This run uses the IHP SG13G2 PDK with a modified .lib file. The gates' delay, capacitance and power values were changed, so the results differ from those of the original IHP SG13G2. The other PDK files (.lef, .gds, wire RC) are unchanged.

<file path="config.mk">
export PLATFORM = ihp-sg13g2
export DESIGN_NAME = demux_lane_dispatcher
export DESIGN_NICKNAME = d
export VERILOG_FILES = /design/src/rtl/demux_lane_dispatcher.sv
export SDC_FILE = /design/constraint.sdc
export NUM_CORES = 1
export LEC_CHECK = 0
export BUFFER_PORTS_ARGS = -buffer_cell sg13g2_buf_2
export CORE_MARGIN = 22
export CORE_UTILIZATION = 40
export DETAILED_ROUTE_END_ITERATION = 8
export LIB_FILES = /design/modified/sg13g2_stdcell_typ_1p20V_25C.lib
export SLEW_MARGIN = 30
export SYNTH_ARGS = -nofsm -noshare
export SYNTH_HDL_FRONTEND = slang
export SYNTH_SLANG_ARGS = --single-unit
export TNS_END_PERCENT = 100
</file>
<file path="constraint.sdc">
create_clock -name clk -period 1.5 [get_ports clk]
set_input_delay 0.075 -clock clk [delete_from_list [all_inputs] [get_ports clk]]
set_output_delay 0.075 -clock clk [all_outputs]
set_load 0.1 [all_outputs]
</file>
<file path="src/rtl/demux_lane_dispatcher.sv">
// Buffered round-robin sequencer feeding a 2-lane demux: queues words in a FIFO
// and dispatches one per cycle to whichever lane is ready, alternating lanes.
module demux_lane_dispatcher #(
  parameter int N     = 4,
  parameter int DEPTH = 4
) (
  input  logic                     clk,
  input  logic                     reset_n,
  input  logic [N-1:0]             in_data,
  input  logic                     in_valid,
  output logic                     in_ready,
  input  logic [1:0]               lane_ready,
  output logic [N-1:0]             f,
  output logic                     s,
  output logic [1:0]               w_valid,
  output logic [$clog2(DEPTH):0]   count,
  output logic                     blocked
);

  localparam int AW = $clog2(DEPTH);
  localparam int CW = AW + 1;

  typedef enum logic [1:0] {
    ST_IDLE    = 2'd0,
    ST_ACTIVE  = 2'd1,
    ST_BLOCKED = 2'd2
  } state_e;

  state_e          state_s;
  logic [N-1:0]    mem_q [DEPTH];
  logic [AW-1:0]   wr_ptr_q, wr_ptr_d;
  logic [AW-1:0]   rd_ptr_q, rd_ptr_d;
  logic [CW-1:0]   count_q, count_d;
  logic            next_lane_q, next_lane_d;
  logic [N-1:0]    f_q, f_d;
  logic            s_q, s_d;
  logic [1:0]      w_valid_q, w_valid_d;
  logic            blocked_q, blocked_d;
  logic            push_s;
  logic            pop_s;
  logic            lane_s;

  assign in_ready = (count_q < CW'(DEPTH));
  assign push_s   = in_valid && in_ready;

  // State is a pure function of current occupancy and lane readiness, no history.
  always_comb begin
    state_s = ST_IDLE;
    if (count_q == {CW{1'b0}}) begin
      state_s = ST_IDLE;
    end else if (lane_ready == 2'b00) begin
      state_s = ST_BLOCKED;
    end else begin
      state_s = ST_ACTIVE;
    end
  end

  // Dispatch decision, output next-state and FIFO bookkeeping.
  always_comb begin
    f_d         = f_q;
    s_d         = s_q;
    w_valid_d   = 2'b00;
    blocked_d   = 1'b0;
    next_lane_d = next_lane_q;
    pop_s       = 1'b0;
    lane_s      = next_lane_q;
    case (state_s)
      ST_ACTIVE: begin
        lane_s      = lane_ready[next_lane_q] ? next_lane_q : ~next_lane_q;
        pop_s       = 1'b1;
        f_d         = mem_q[rd_ptr_q];
        s_d         = lane_s;
        w_valid_d   = lane_s ? 2'b10 : 2'b01;
        next_lane_d = ~lane_s;
      end
      ST_BLOCKED: begin
        blocked_d = 1'b1;
      end
      ST_IDLE: begin
        blocked_d = 1'b0;
      end
      default: begin
        blocked_d = 1'b0;
      end
    endcase

    wr_ptr_d = push_s ? (wr_ptr_q + AW'(1'b1)) : wr_ptr_q;
    rd_ptr_d = pop_s  ? (rd_ptr_q + AW'(1'b1)) : rd_ptr_q;
    if (push_s && !pop_s) begin
      count_d = count_q + CW'(1'b1);
    end else if (pop_s && !push_s) begin
      count_d = count_q - CW'(1'b1);
    end else begin
      count_d = count_q;
    end
  end

  // Control and output registers.
  always_ff @(posedge clk or negedge reset_n) begin
    if (!reset_n) begin
      wr_ptr_q    <= {AW{1'b0}};
      rd_ptr_q    <= {AW{1'b0}};
      count_q     <= {CW{1'b0}};
      next_lane_q <= 1'b0;
      f_q         <= {N{1'b0}};
      s_q         <= 1'b0;
      w_valid_q   <= 2'b00;
      blocked_q   <= 1'b0;
    end else begin
      wr_ptr_q    <= wr_ptr_d;
      rd_ptr_q    <= rd_ptr_d;
      count_q     <= count_d;
      next_lane_q <= next_lane_d;
      f_q         <= f_d;
      s_q         <= s_d;
      w_valid_q   <= w_valid_d;
      blocked_q   <= blocked_d;
    end
  end

  // FIFO storage; cleared on reset so stale words never reach the demux.
  always_ff @(posedge clk or negedge reset_n) begin
    if (!reset_n) begin
      for (int i = 0; i < DEPTH; i++) begin
        mem_q[i] <= {N{1'b0}};
      end
    end else begin
      if (push_s) begin
        mem_q[wr_ptr_q] <= in_data;
      end
    end
  end

  assign f       = f_q;
  assign s       = s_q;
  assign w_valid = w_valid_q;
  assign count   = count_q;
  assign blocked = blocked_q;

endmodule

</file>
<file path="ihp-sg13g2_excerpts/config.mk">
# Excerpt of ihp-sg13g2/config.mk
# A value set with ?= is a default, which the design's own settings replace.
export DONT_USE_CELLS += \
sg13g2_lgcp_1 \
sg13g2_sighold \
sg13g2_slgcp_1 \
sg13g2_dfrbp_2
export CORE_MARGIN ?= 17.5
export PLACE_DENSITY ?= 0.65
export MIN_ROUTING_LAYER    ?= Metal2
export MAX_ROUTING_LAYER    ?= Metal5
</file>
<file path="ihp-sg13g2_excerpts/tech.lef">
# Excerpt of ihp-sg13g2/lef/sg13g2_tech.lef
LAYER Metal2
  TYPE ROUTING ;
  DIRECTION VERTICAL ;
  PITCH 0.48 ;
  WIDTH 0.20 ;
END Metal2
LAYER Metal3
  TYPE ROUTING ;
  DIRECTION HORIZONTAL ;
  PITCH 0.42 ;
  WIDTH 0.20 ;
END Metal3
LAYER Metal4
  TYPE ROUTING ;
  DIRECTION VERTICAL ;
  PITCH 0.48 ;
  WIDTH 0.20 ;
END Metal4
LAYER Metal5
  TYPE ROUTING ;
  DIRECTION HORIZONTAL ;
  PITCH 0.42 ;
  WIDTH 0.20 ;
END Metal5
# Excerpt of ihp-sg13g2/lef/sg13g2_stdcell.lef
SITE CoreSite
  CLASS CORE ;
  SIZE 0.48 BY 3.78 ;
END CoreSite
</file>
<file path="ihp-sg13g2_excerpts/setRC.tcl">
# Excerpt of ihp-sg13g2/setRC.tcl
# Resistance in kohm and capacitance in pF, per um of wire. Final timing uses extracted values instead.
set_layer_rc -layer Metal2 -resistance 2.53519E-03 -capacitance 1.69121E-04
set_layer_rc -layer Metal3 -resistance 1.54329E-03 -capacitance 1.82832E-04
set_layer_rc -layer Metal4 -resistance 6.31424E-04 -capacitance 1.66454E-04
set_layer_rc -layer Metal5 -resistance 6.84051E-04 -capacitance 8.57431E-05
set_wire_rc -signal -resistance 2.07259E-03 -capacitance 1.73072E-04
set_wire_rc -clock -resistance 2.48603E-03 -capacitance 1.44812E-04
</file>
<file path="ihp-sg13g2_excerpts/modified/cells.lib">
/* modified .lib (not the original values) */
/* Excerpt of the modified library that the flow read. It holds, for a selection of cell families,
   the type with the most total area after synthesis. Some cells of the worst setup path after
   synthesis are included. Delay tables are given for some arcs of that path, cut to the rows and
   columns near its slews and loads. The other tables are samples, cut to their first index points.
   Other cells, attributes and tables are omitted. */
/* /design/modified/sg13g2_stdcell_typ_1p20V_25C.lib (modified) */
library (sg13g2_stdcell_typ_1p20V_25C) {
  delay_model : table_lookup;
  capacitive_load_unit (1,pf);
  leakage_power_unit : "1pW";
  time_unit : "1ns";
  voltage_unit : "1V";
  input_threshold_pct_fall : 50;
  input_threshold_pct_rise : 50;
  nom_voltage : 1.2;
  output_threshold_pct_fall : 50;
  output_threshold_pct_rise : 50;
  slew_lower_threshold_pct_fall : 20;
  slew_lower_threshold_pct_rise : 20;
  slew_upper_threshold_pct_fall : 80;
  slew_upper_threshold_pct_rise : 80;
  power_lut_template (POWER_7x7ds1) {
    variable_1 : input_transition_time;
    variable_2 : total_output_net_capacitance;
  }
  lu_table_template (TIMING_DELAY_7x7ds1) {
    variable_1 : input_net_transition;
    variable_2 : total_output_net_capacitance;
  }
  power_lut_template (passive_POWER_7x1ds1) {
    variable_1 : input_transition_time;
  }
  cell (sg13g2_a21oi_1) {
    area : 9.072;
    cell_leakage_power : 248.415;
    pin (Y) {
      direction : "output";
      function : "!((A1*A2)+B1)";
      max_capacitance : 0.3;
      timing () {
        related_pin : "A1";
        timing_sense : negative_unate;
        timing_type : combinational;
        cell_rise (TIMING_DELAY_7x7ds1) {
          index_1 ("0.0186, 0.0966, 0.174");
          index_2 ("0.001, 0.0234");
          values ( \
            "0.0652052, 0.248397", \
            "0.10098, 0.293515", \
            "0.120564, 0.331448" \
          );
        }
      }
    }
    pin (A1) {
      direction : "input";
      capacitance : 0.00244128;
      rise_capacitance : 0.0024186;
      fall_capacitance : 0.00246396;
    }
    pin (A2) {
      direction : "input";
      capacitance : 0.00247009;
      rise_capacitance : 0.00250761;
      fall_capacitance : 0.00243256;
    }
    pin (B1) {
      direction : "input";
      capacitance : 0.00233141;
      rise_capacitance : 0.00238853;
      fall_capacitance : 0.00227431;
    }
  }
  cell (sg13g2_and2_1) {
    area : 9.072;
    cell_leakage_power : 187.15;
    pin (X) {
      direction : "output";
      function : "(A*B)";
      max_capacitance : 0.3;
      timing () {
        related_pin : "A";
        timing_sense : positive_unate;
        timing_type : combinational;
        cell_rise (TIMING_DELAY_7x7ds1) {
          index_1 ("0.0186, 0.0966, 0.174");
          index_2 ("0.001, 0.0234");
          values ( \
            "0.0815459, 0.166151", \
            "0.121139, 0.206941", \
            "0.147122, 0.23394" \
          );
        }
      }
    }
    pin (A) {
      direction : "input";
      capacitance : 0.00261884;
      rise_capacitance : 0.0026207;
      fall_capacitance : 0.00261696;
    }
    pin (B) {
      direction : "input";
      capacitance : 0.0026122;
      rise_capacitance : 0.00266718;
      fall_capacitance : 0.00255722;
    }
  }
  cell (sg13g2_buf_8) {
    area : 23.5872;
    cell_leakage_power : 1253.77;
    pin (X) {
      direction : "output";
      function : "A";
      max_capacitance : 2.4;
      timing () {
        related_pin : "A";
        timing_sense : positive_unate;
        timing_type : combinational;
        cell_rise (TIMING_DELAY_7x7ds1) {
          index_1 ("0.0186, 0.0966, 0.174");
          index_2 ("0.001, 0.1872");
          values ( \
            "0.0888339, 0.20465", \
            "0.148949, 0.266635", \
            "0.188059, 0.308867" \
          );
        }
      }
    }
    pin (A) {
      direction : "input";
      capacitance : 0.00762354;
      rise_capacitance : 0.00775088;
      fall_capacitance : 0.00749622;
    }
  }
  cell (sg13g2_dfrbpq_1) {
    area : 48.9888;
    cell_leakage_power : 536.042;
    pin (Q) {
      direction : "output";
      function : "IQ";
      max_capacitance : 0.3;
      timing () {
        related_pin : "CLK";
        timing_sense : non_unate;
        timing_type : rising_edge;
        cell_rise (TIMING_DELAY_7x7ds1) {
          index_1 ("0.0186, 0.0966");
          index_2 ("0.108, 0.18, 0.3");
          values ( \
            "0.793934, 1.1405, 1.71785", \
            "0.860025, 1.20681, 1.78529" \
          );
        }
      }
    }
    pin (CLK) {
      direction : "input";
      capacitance : 0.00310204;
      rise_capacitance : 0.00332567;
      fall_capacitance : 0.00284114;
      internal_power () {
        rise_power (passive_POWER_7x1ds1) {
          index_1 ("0.0186, 0.0966");
          values ( \
            "0.0114887, 0.0110869" \
          );
        }
      }
    }
    pin (D) {
      direction : "input";
      capacitance : 0.00158997;
      rise_capacitance : 0.00157867;
      fall_capacitance : 0.00160129;
    }
    pin (RESET_B) {
      direction : "input";
      capacitance : 0.00569706;
      rise_capacitance : 0.00570818;
      fall_capacitance : 0.00568779;
    }
    ff (IQ,IQN) {
      clear : "RESET_B'";
      clocked_on : "CLK";
      next_state : "D";
    }
  }
  cell (sg13g2_inv_1) {
    area : 5.4432;
    cell_leakage_power : 94.5048;
    pin (Y) {
      direction : "output";
      function : "!(A)";
      max_capacitance : 0.3;
      timing () {
        related_pin : "A";
        timing_sense : negative_unate;
        timing_type : combinational;
        cell_fall (TIMING_DELAY_7x7ds1) {
          index_1 ("0.6408, 1.263, 2.5074");
          index_2 ("0.0648, 0.108, 0.18");
          values ( \
            "0.659051, 0.857491, 1.13498", \
            "0.912495, 1.18194, 1.53495", \
            "1.27178, 1.64462, 2.13451" \
          );
        }
      }
    }
    pin (A) {
      direction : "input";
      capacitance : 0.00260938;
      rise_capacitance : 0.00265647;
      fall_capacitance : 0.0025623;
    }
  }
  cell (sg13g2_mux2_1) {
    area : 18.144;
    cell_leakage_power : 253.729;
    pin (X) {
      direction : "output";
      function : "(!S*A0)+(S*A1)";
      max_capacitance : 0.3;
      timing () {
        related_pin : "A0";
        timing_sense : positive_unate;
        timing_type : combinational;
        cell_rise (TIMING_DELAY_7x7ds1) {
          index_1 ("0.0186, 0.0966");
          index_2 ("0.001, 0.0234, 0.039");
          values ( \
            "0.100314, 0.189982, 0.246345", \
            "0.145406, 0.235497, 0.291982" \
          );
        }
      }
      internal_power () {
        related_pin : "S";
        rise_power (POWER_7x7ds1) {
          index_1 ("0.0186, 0.0966, 0.174");
          index_2 ("0.001, 0.0234, 0.039");
          values ( \
            "0.0100752, 0.0104977, 0.0105282", \
            "0.00997383, 0.0103749, 0.0104397", \
            "0.0099392, 0.0102617, 0.01033" \
          );
        }
      }
    }
    pin (A0) {
      direction : "input";
      capacitance : 0.00308641;
      rise_capacitance : 0.00313354;
      fall_capacitance : 0.00303927;
    }
    pin (A1) {
      direction : "input";
      capacitance : 0.00320192;
      rise_capacitance : 0.00324886;
      fall_capacitance : 0.00315498;
    }
    pin (S) {
      direction : "input";
      capacitance : 0.00560584;
      rise_capacitance : 0.00565721;
      fall_capacitance : 0.00555447;
    }
  }
  cell (sg13g2_nand2_1) {
    area : 7.2576;
    cell_leakage_power : 112.931;
    pin (Y) {
      direction : "output";
      function : "!(A*B)";
      max_capacitance : 0.3;
      timing () {
        related_pin : "A";
        timing_sense : negative_unate;
        timing_type : combinational;
        cell_rise (TIMING_DELAY_7x7ds1) {
          index_1 ("0.0186, 0.0966, 0.174");
          index_2 ("0.001, 0.0234, 0.039");
          values ( \
            "0.0313508, 0.119867, 0.179532", \
            "0.0603137, 0.178728, 0.240522", \
            "0.0747674, 0.225365, 0.294539" \
          );
        }
      }
    }
    pin (A) {
      direction : "input";
      capacitance : 0.00314566;
      rise_capacitance : 0.00319113;
      fall_capacitance : 0.0031002;
    }
    pin (B) {
      direction : "input";
      capacitance : 0.00324615;
      rise_capacitance : 0.00337467;
      fall_capacitance : 0.00311762;
    }
  }
  cell (sg13g2_nor2_1) {
    area : 7.2576;
    cell_leakage_power : 91.2159;
    pin (Y) {
      direction : "output";
      function : "!(A+B)";
      max_capacitance : 0.3;
      timing () {
        related_pin : "A";
        timing_sense : negative_unate;
        timing_type : combinational;
        cell_rise (TIMING_DELAY_7x7ds1) {
          index_1 ("0.0186, 0.0966, 0.174");
          index_2 ("0.001, 0.0234");
          values ( \
            "0.0474011, 0.195396", \
            "0.07414, 0.230565", \
            "0.0886688, 0.261251" \
          );
        }
      }
    }
    pin (A) {
      direction : "input";
      capacitance : 0.00270621;
      rise_capacitance : 0.00268084;
      fall_capacitance : 0.00273157;
    }
    pin (B) {
      direction : "input";
      capacitance : 0.00259796;
      rise_capacitance : 0.00266357;
      fall_capacitance : 0.00253235;
    }
  }
  cell (sg13g2_o21ai_1) {
    area : 9.072;
    cell_leakage_power : 164.632;
    pin (Y) {
      direction : "output";
      function : "!((A1+A2)*B1)";
      max_capacitance : 0.3;
      timing () {
        related_pin : "A1";
        timing_sense : negative_unate;
        timing_type : combinational;
        cell_rise (TIMING_DELAY_7x7ds1) {
          index_1 ("0.6408, 1.263");
          index_2 ("0.001, 0.0234");
          values ( \
            "0.304547, 0.720737", \
            "0.395786, 0.938408" \
          );
        }
      }
    }
    pin (A1) {
      direction : "input";
      capacitance : 0.00320297;
      rise_capacitance : 0.00329097;
      fall_capacitance : 0.00311497;
    }
    pin (A2) {
      direction : "input";
      capacitance : 0.00317357;
      rise_capacitance : 0.00335116;
      fall_capacitance : 0.00299598;
    }
    pin (B1) {
      direction : "input";
      capacitance : 0.00304915;
      rise_capacitance : 0.00313464;
      fall_capacitance : 0.00296366;
    }
  }
  cell (sg13g2_or2_1) {
    area : 9.072;
    cell_leakage_power : 141.321;
    pin (X) {
      direction : "output";
      function : "(A+B)";
      max_capacitance : 0.3;
      timing () {
        related_pin : "A";
        timing_sense : positive_unate;
        timing_type : combinational;
        cell_rise (TIMING_DELAY_7x7ds1) {
          index_1 ("0.0186, 0.0966");
          index_2 ("0.001, 0.0234");
          values ( \
            "0.0913141, 0.198192", \
            "0.151519, 0.259245" \
          );
        }
      }
    }
    pin (A) {
      direction : "input";
      capacitance : 0.00224656;
      rise_capacitance : 0.00223796;
      fall_capacitance : 0.00225515;
    }
    pin (B) {
      direction : "input";
      capacitance : 0.00209038;
      rise_capacitance : 0.00213755;
      fall_capacitance : 0.0020432;
    }
  }
  cell (sg13g2_xnor2_1) {
    area : 14.5152;
    cell_leakage_power : 416.801;
    pin (Y) {
      direction : "output";
      function : "!(A^B)";
      max_capacitance : 0.3;
      timing () {
        related_pin : "A";
        timing_sense : non_unate;
        timing_type : combinational;
        cell_rise (TIMING_DELAY_7x7ds1) {
          index_1 ("0.0186, 0.0966, 0.174");
          index_2 ("0.001, 0.0234");
          values ( \
            "0.097369, 0.333683", \
            "0.146669, 0.391264", \
            "0.177294, 0.440997" \
          );
        }
      }
      internal_power () {
        related_pin : "B";
        rise_power (POWER_7x7ds1) {
          index_1 ("0.0186, 0.0966");
          index_2 ("0.001, 0.0234");
          values ( \
            "0.00890922, 0.00887219", \
            "0.00853157, 0.00870813" \
          );
        }
      }
    }
    pin (A) {
      direction : "input";
      capacitance : 0.00489096;
      rise_capacitance : 0.00491983;
      fall_capacitance : 0.00486208;
    }
    pin (B) {
      direction : "input";
      capacitance : 0.00442683;
      rise_capacitance : 0.00444536;
      fall_capacitance : 0.0044083;
    }
  }
}
</file>
The following results are with the modified .lib, not the original.
# Word level (Yosys, flattened, before mapping)
# Index checks and enable logic that the tools add are counted.
# word_totals
ff_bits	32
elab_cells	53
in_bits	9
# classes
bitwise	4
reduce_logical	9
muxes	17
n_addsub	4
magnitude_cmp	5
eq_ne	2
# op_table
op	n
$bwmux W16	1
$mux W4	3
$bmux W4 S2	1
$demux W4 S2	1
$mux W2	4
$ge A3 B3 Y1 const B	2
$mux W3	2
$not A2 Y3	2
$mux W1	5
$add A2 B1 Y2 const B	2
$logic_and A1 B1 Y1	4
$add A3 B1 Y3 const B	1
$logic_not A3 Y1	1
$lt A3 B1 Y1 const B	1
$lt A3 B3 Y1 const B	1
$sub A3 B1 Y3 const B	1
$eq A2 B1 Y1 const B	1
$eq A2 B2 Y1 const B	1
$logic_not A1 Y1	2
$logic_not A2 Y1	1
$lt A1 B2 Y1 const B	1
$not A1 Y1	2
$reduce_bool A2 Y1	1

# Longest topological paths before layout
# depth
depth_word	8
ltp_mapped	5
mapped_depth_nobuf	4

# Worst setup path before layout
# No wires, ideal clock.
# synth_path
kind	reg2reg
start	reg count_q[2] (netlist: count[2])
end	reg count_q[2] (netlist: count[2])
slack_ns	-0.932
n_path_buf	0
synth_period_minus_slack_ns	2.432
stages_incl_launch_ff	3
t_required_ns	1.181
arrival_ns	2.113
cell_sequence	dfrbpq_1 -> inv_1 -> o21ai_1
# synth_via
word_cells_on_any_way	15
classes_between	add/sub (2); order compare (1); eq/ne (1); mux (4); reduce/logical (7)
# synth_lines
element	line_no	text
start, declared	33	logic [CW-1:0] count_q, count_d;
start signal, assigned	103	count_q <= {CW{1'b0}};
start signal, assigned	112	count_q <= count_d;
$lt A3 B3 Y1 (*)	43	assign in_ready = (count_q < CW'(DEPTH));
via in_ready	11	output logic in_ready,
$logic_and A1 B1 Y1 (*)	44	assign push_s = in_valid && in_ready;
$logic_not A1 Y1	91	end else if (pop_s && !push_s) begin
$logic_and A1 B1 Y1	91	
$reduce_bool A2 Y1 (no source line)	--	
# The timed path passes the listed nets; every way through them passes the cells marked *. The select of a mux whose other input is x is not followed.
# A chain may end at the register's enable or synchronous reset.

# Worst setup path in the final report
# layout_path
start	reg count_q[2] (netlist: count[2])
end	reg mem_q[1] in the netlist's numbering
# layout_via
elab_chain_cells	2
# layout_lines
element	line_no	text
$lt A3 B3 Y1	43	
$logic_and A1 B1 Y1	44	
end signal, assigned by index	125	mem_q[i] <= {N{1'b0}};
end signal, assigned by index	129	mem_q[wr_ptr_q] <= in_data;
end, declared	30	logic [N-1:0] mem_q [DEPTH];
# No other way between the ends.

# The excerpt's cells in the synthesized netlist
# synth_cells_by_type
cell_type	n	area_um2
dfrbpq_1	32	1567.6
mux2_1	20	362.9
xnor2_1	5	72.6
nor2_1	7	50.8
o21ai_1	4	36.3
a21oi_1	3	27.2
and2_1	3	27.2
buf_8	1	23.6
or2_1	2	18.1
nand2_1	2	14.5
inv_1	2	10.9
types not in the excerpt (12)	19	342.9
all cells	100	2554.7

# Cell delays on the worst setup path before layout
# No wires, ideal clock.
# synth_launch
kind	reg2reg
launch_clk_at_ns	0.0000
# synth_arcs
cell_type	pins	edge_in_out	input_slew_ns	fanout	output_load_pF	cell_delay_ns	t_out_ns
dfrbpq_1	CLK to Q	rise to rise	0.0000	7	0.1211	0.8411	0.8411
inv_1	A to Y	rise to fall	0.8610	2	0.1031	0.9470	1.7881
o21ai_1	A1 to Y	fall to rise	0.7054	1	0.0016	0.3251	2.1132
# synth_capture
arrival_ns	2.1132
t_required_ns	1.1810
slack_ns	-0.9322

The following results are with the modified .lib, not the original.
==> summary.md <==
| Metric | Value |
|---|---|
| Compound-Gate Fraction of Synth Area | `0.03054` |
| Final Cycle Share | `0.9253` |
| CP top delay family | `simple AND/OR/NAND/NOR gates` |
| Aggregate global routing overflow | `0` |
| Post-place instance area | `0.002821 sq mm` |
| Via count | `907` |
| Core footprint | `0.006024 sq mm` |
| Row Count | `20` |
| Max-fanout violation count | `0` |
| Die area | `0.01535 sq mm` |
| Clock sinks | `32` |
| Mapped Area | `0.002555 sq mm` |
| Hold Path Class | `in2reg` |
| Die X | `123.9 um` |
| Synth warn | `1` |
| GPL Wtd Cong | `0.4834` |
| Fmax | `720.5 MHz` |
| H-tree depth | `3` |
| Gate Count Post-Synth | `100` |
| WL/cell | `27.00 um` |
| Antenna Cells | `0` |
| Router iterations before antenna repair | `4` |
| Min Tclk post-route | `1388 ps` |
| Worst setup SP type | `flip-flop` |
| Setup violators final | `0` |
| Most common cell in the netlist | `dfrbpq_1` |
| First-pass GRT wire length | `6264 um` |
| Port Buffers | `20` |
| Total Neg Setup Slack | `0 ps` |
| Post-layout instance area | `0.003048 sq mm` |
| RSZ-0062 raised after global routing | `false` |
| Longest Clk Path Bufs | `2` |
| Worst path slowest cell | `dfrbpq_2` |
| Sequential fraction of the synthesis area | `0.6136` |
| Num CTS Buffers | `9` |
| Critical Path Fanout Max | `7` |
| TAP cells | `0` |
| Slew headroom | `0.8627` |
| Static Leak | `0.3761 uW` |
| Main combinational cell family by area after synthesis | `multiplexers` |
| Worst-margin pin slew | `344.3 ps` |
| Post-DP HPWL | `3023 um` |
| GRT Overall Usage | `0.03905` |
| Final nets | `151` |
| Top-area cell type share of the netlist area | `0.6136` |
| DRT antenna net count | `0` |
| Fin. max-slew vios | `0` |
| Synth area leaders | `dfrbpq_1 61%, mux2_1 14%, mux4_1 6.0%, xnor2_1 2.8%, nor2_1 2.0%` |
| Fraction of layout cells with a size suffix above 1 | `0.3265` |
| Multiplexer share of the synthesized area | `0.2017` |
| Drt drc | `0` |
| Worst stage delay on the critical path | `410 ps` |
| Synth area leader | `dfrbpq_1` |
| Top cells by count, synth | `32 x dfrbpq_1, 20 x mux2_1, 7 x nor2_1` |
| Vias in the first global route | `960` |
| Die Height | `123.9 um` |
| Total placed cells including tap cells | `126` |
| Initial antenna violation count | `0` |
| Crit path buf inv count | `0` |
| Clock Latency Late Sink | `360 ps` |
| Max cap viols | `0` |
| Starting density of the core | `0.4241` |
| Post-Syn Nets | `109` |
| Clock transition at the registers of the reported paths | `60 ps` |
| Multi-input logic area | `934.4 sq um` |
| CP Cell Sequence | `nor2b_2 > nand2_2 > nor2_2 > mux2_1` |
| Iter 0 DRT Violations | `55` |
| Simple-Gate Fraction of Synth Area | `0.09801` |
| WP data arrival | `1560 ps` |
| Layout fillers | `324` |
| Vias per std cell | `6.170` |
| Post-synth cell types | `23` |
| Endpoint required time on the critical path | `1670 ps` |
| Root Buffer | `buf_4` |
| Cell Pwr Density | `1231 mW/mm^2` |
| WS Path Type | `reg2reg` |
| Post-synthesis xor/xnor area fraction | `0.03409` |
| Yosys reg bits | `32` |
| Ys flop type | `dfrbpq_1` |
| CTS tree | `built` |
| Hold Slack | `35.41 ps` |
| Hold Fails Final Rpt | `0` |
| Critical Path End Type | `flip-flop` |
| Routed WL | `3969 um` |
| Storage element area | `0.001573 sq mm` |
| Area grow syn2layout | `19.32%` |
| Peak supply drop | `5.402 mV` |
| Non-Filler Instances | `147` |
| Setup Skew | `9.658 ps` |
| Syn Area/Cell | `25.55 sq um` |
| Largest net degree at the start of global routing | `9` |
| # IOs | `21` |
| Hold bufs inserted after CTS | `0` |
| Status | `completed` |
-- logic make-up after synthesis --
| family | count (synthesis) |
|---|---|
| compound gates | 8 |
| xor+xnor | 6 |
| buf+inv | 5 |
| flops | 32 |
| mux | 24 |
| simple gates | 25 |
-- power by group --
part / internal (uW) / switching (uW) / total, uW
clock: 191 / 203 / 394
combinational: 559 / 802 / 1360
sequential: 1810 / 187 / 2000
-- cells in the final DEF (no fill, tap or decap) --
cell      instances
buf_1            15
nor2_2            3
and2_1            3
nor3_2            3
or2_1             2
dfrbpq_1         29
buf_8             3
o21ai_1           4
buf_2            22
inv_1             1
xor2_1            1
and3_1            1
nand2_1           2
nor3_1            2
nor2b_2           1
nor2_1            6
mux2_1           20
xnor2_1           5
mux4_1            4
dfrbpq_2          3
buf_4            10
nand2b_2          1
a221oi_1          1
a21oi_1           3
inv_4             1
nand2_2           1
-- area by class of cell --
type	count	share of cell area
sequential	32	0.5161
multi-input combinational	63	0.3065
timing repair buffer	34	0.1125
clock buffer	16	0.05952
inverter	2	0.005357
-- flip-flops by register name, indices dropped and copies added (netlist names) --
signal	flops
next_lane_q	1
f	4
mem_q	16
wr_ptr_q	2
w_valid	2
count	3
rd_ptr_q	2
blocked	1
s	1
-- layer usage --
metal	share of wire	track usage	vias to the layer above	routed length, um
Metal4	0.017	0	2	67
Metal2	0.57	0.1045	416	2252
Metal3	0.41	0.05768	16	1647
Metal5	0.00050	0	-	2
Metal1	-	-	473	-
-- final timing paths --
kind | start | endpoint | slack [ps] | cells past startpoint
worst min-delay path | in_data[1] | mem_q[5] | 40 | 2
worst max-delay path | count[2] | mem_q[1] | 110 | 4
min in group asynchronous | reset_n | mem_q[1] | 170 | 1
max in group asynchronous | reset_n | mem_q[10] | 830 | 3
worst min register to register | s | s | 490 | 2
worst max register to register | count[2] | mem_q[1] | 110 | 4
-- timing repair --
item	4_1_cts	5_1_grt
hold endpoints to repair	0	0
setup endpoints to repair	0	3
setup buffers	0	5
resized for setup	0	3
-- metrics by stage --
step           total power [uW]  setup slack [ps]    util
6_report                   3754             112.0  0.5060
4_1_cts                    3768             5.660  0.4985
5_1_grt                    3930             35.81  0.5060
2_1_floorplan              3121            -24.51       -
3_3_place_gp               3346             139.9  0.4684
3_5_place_dp               3378             45.41  0.4684
(Power assumes the default switching activity.)
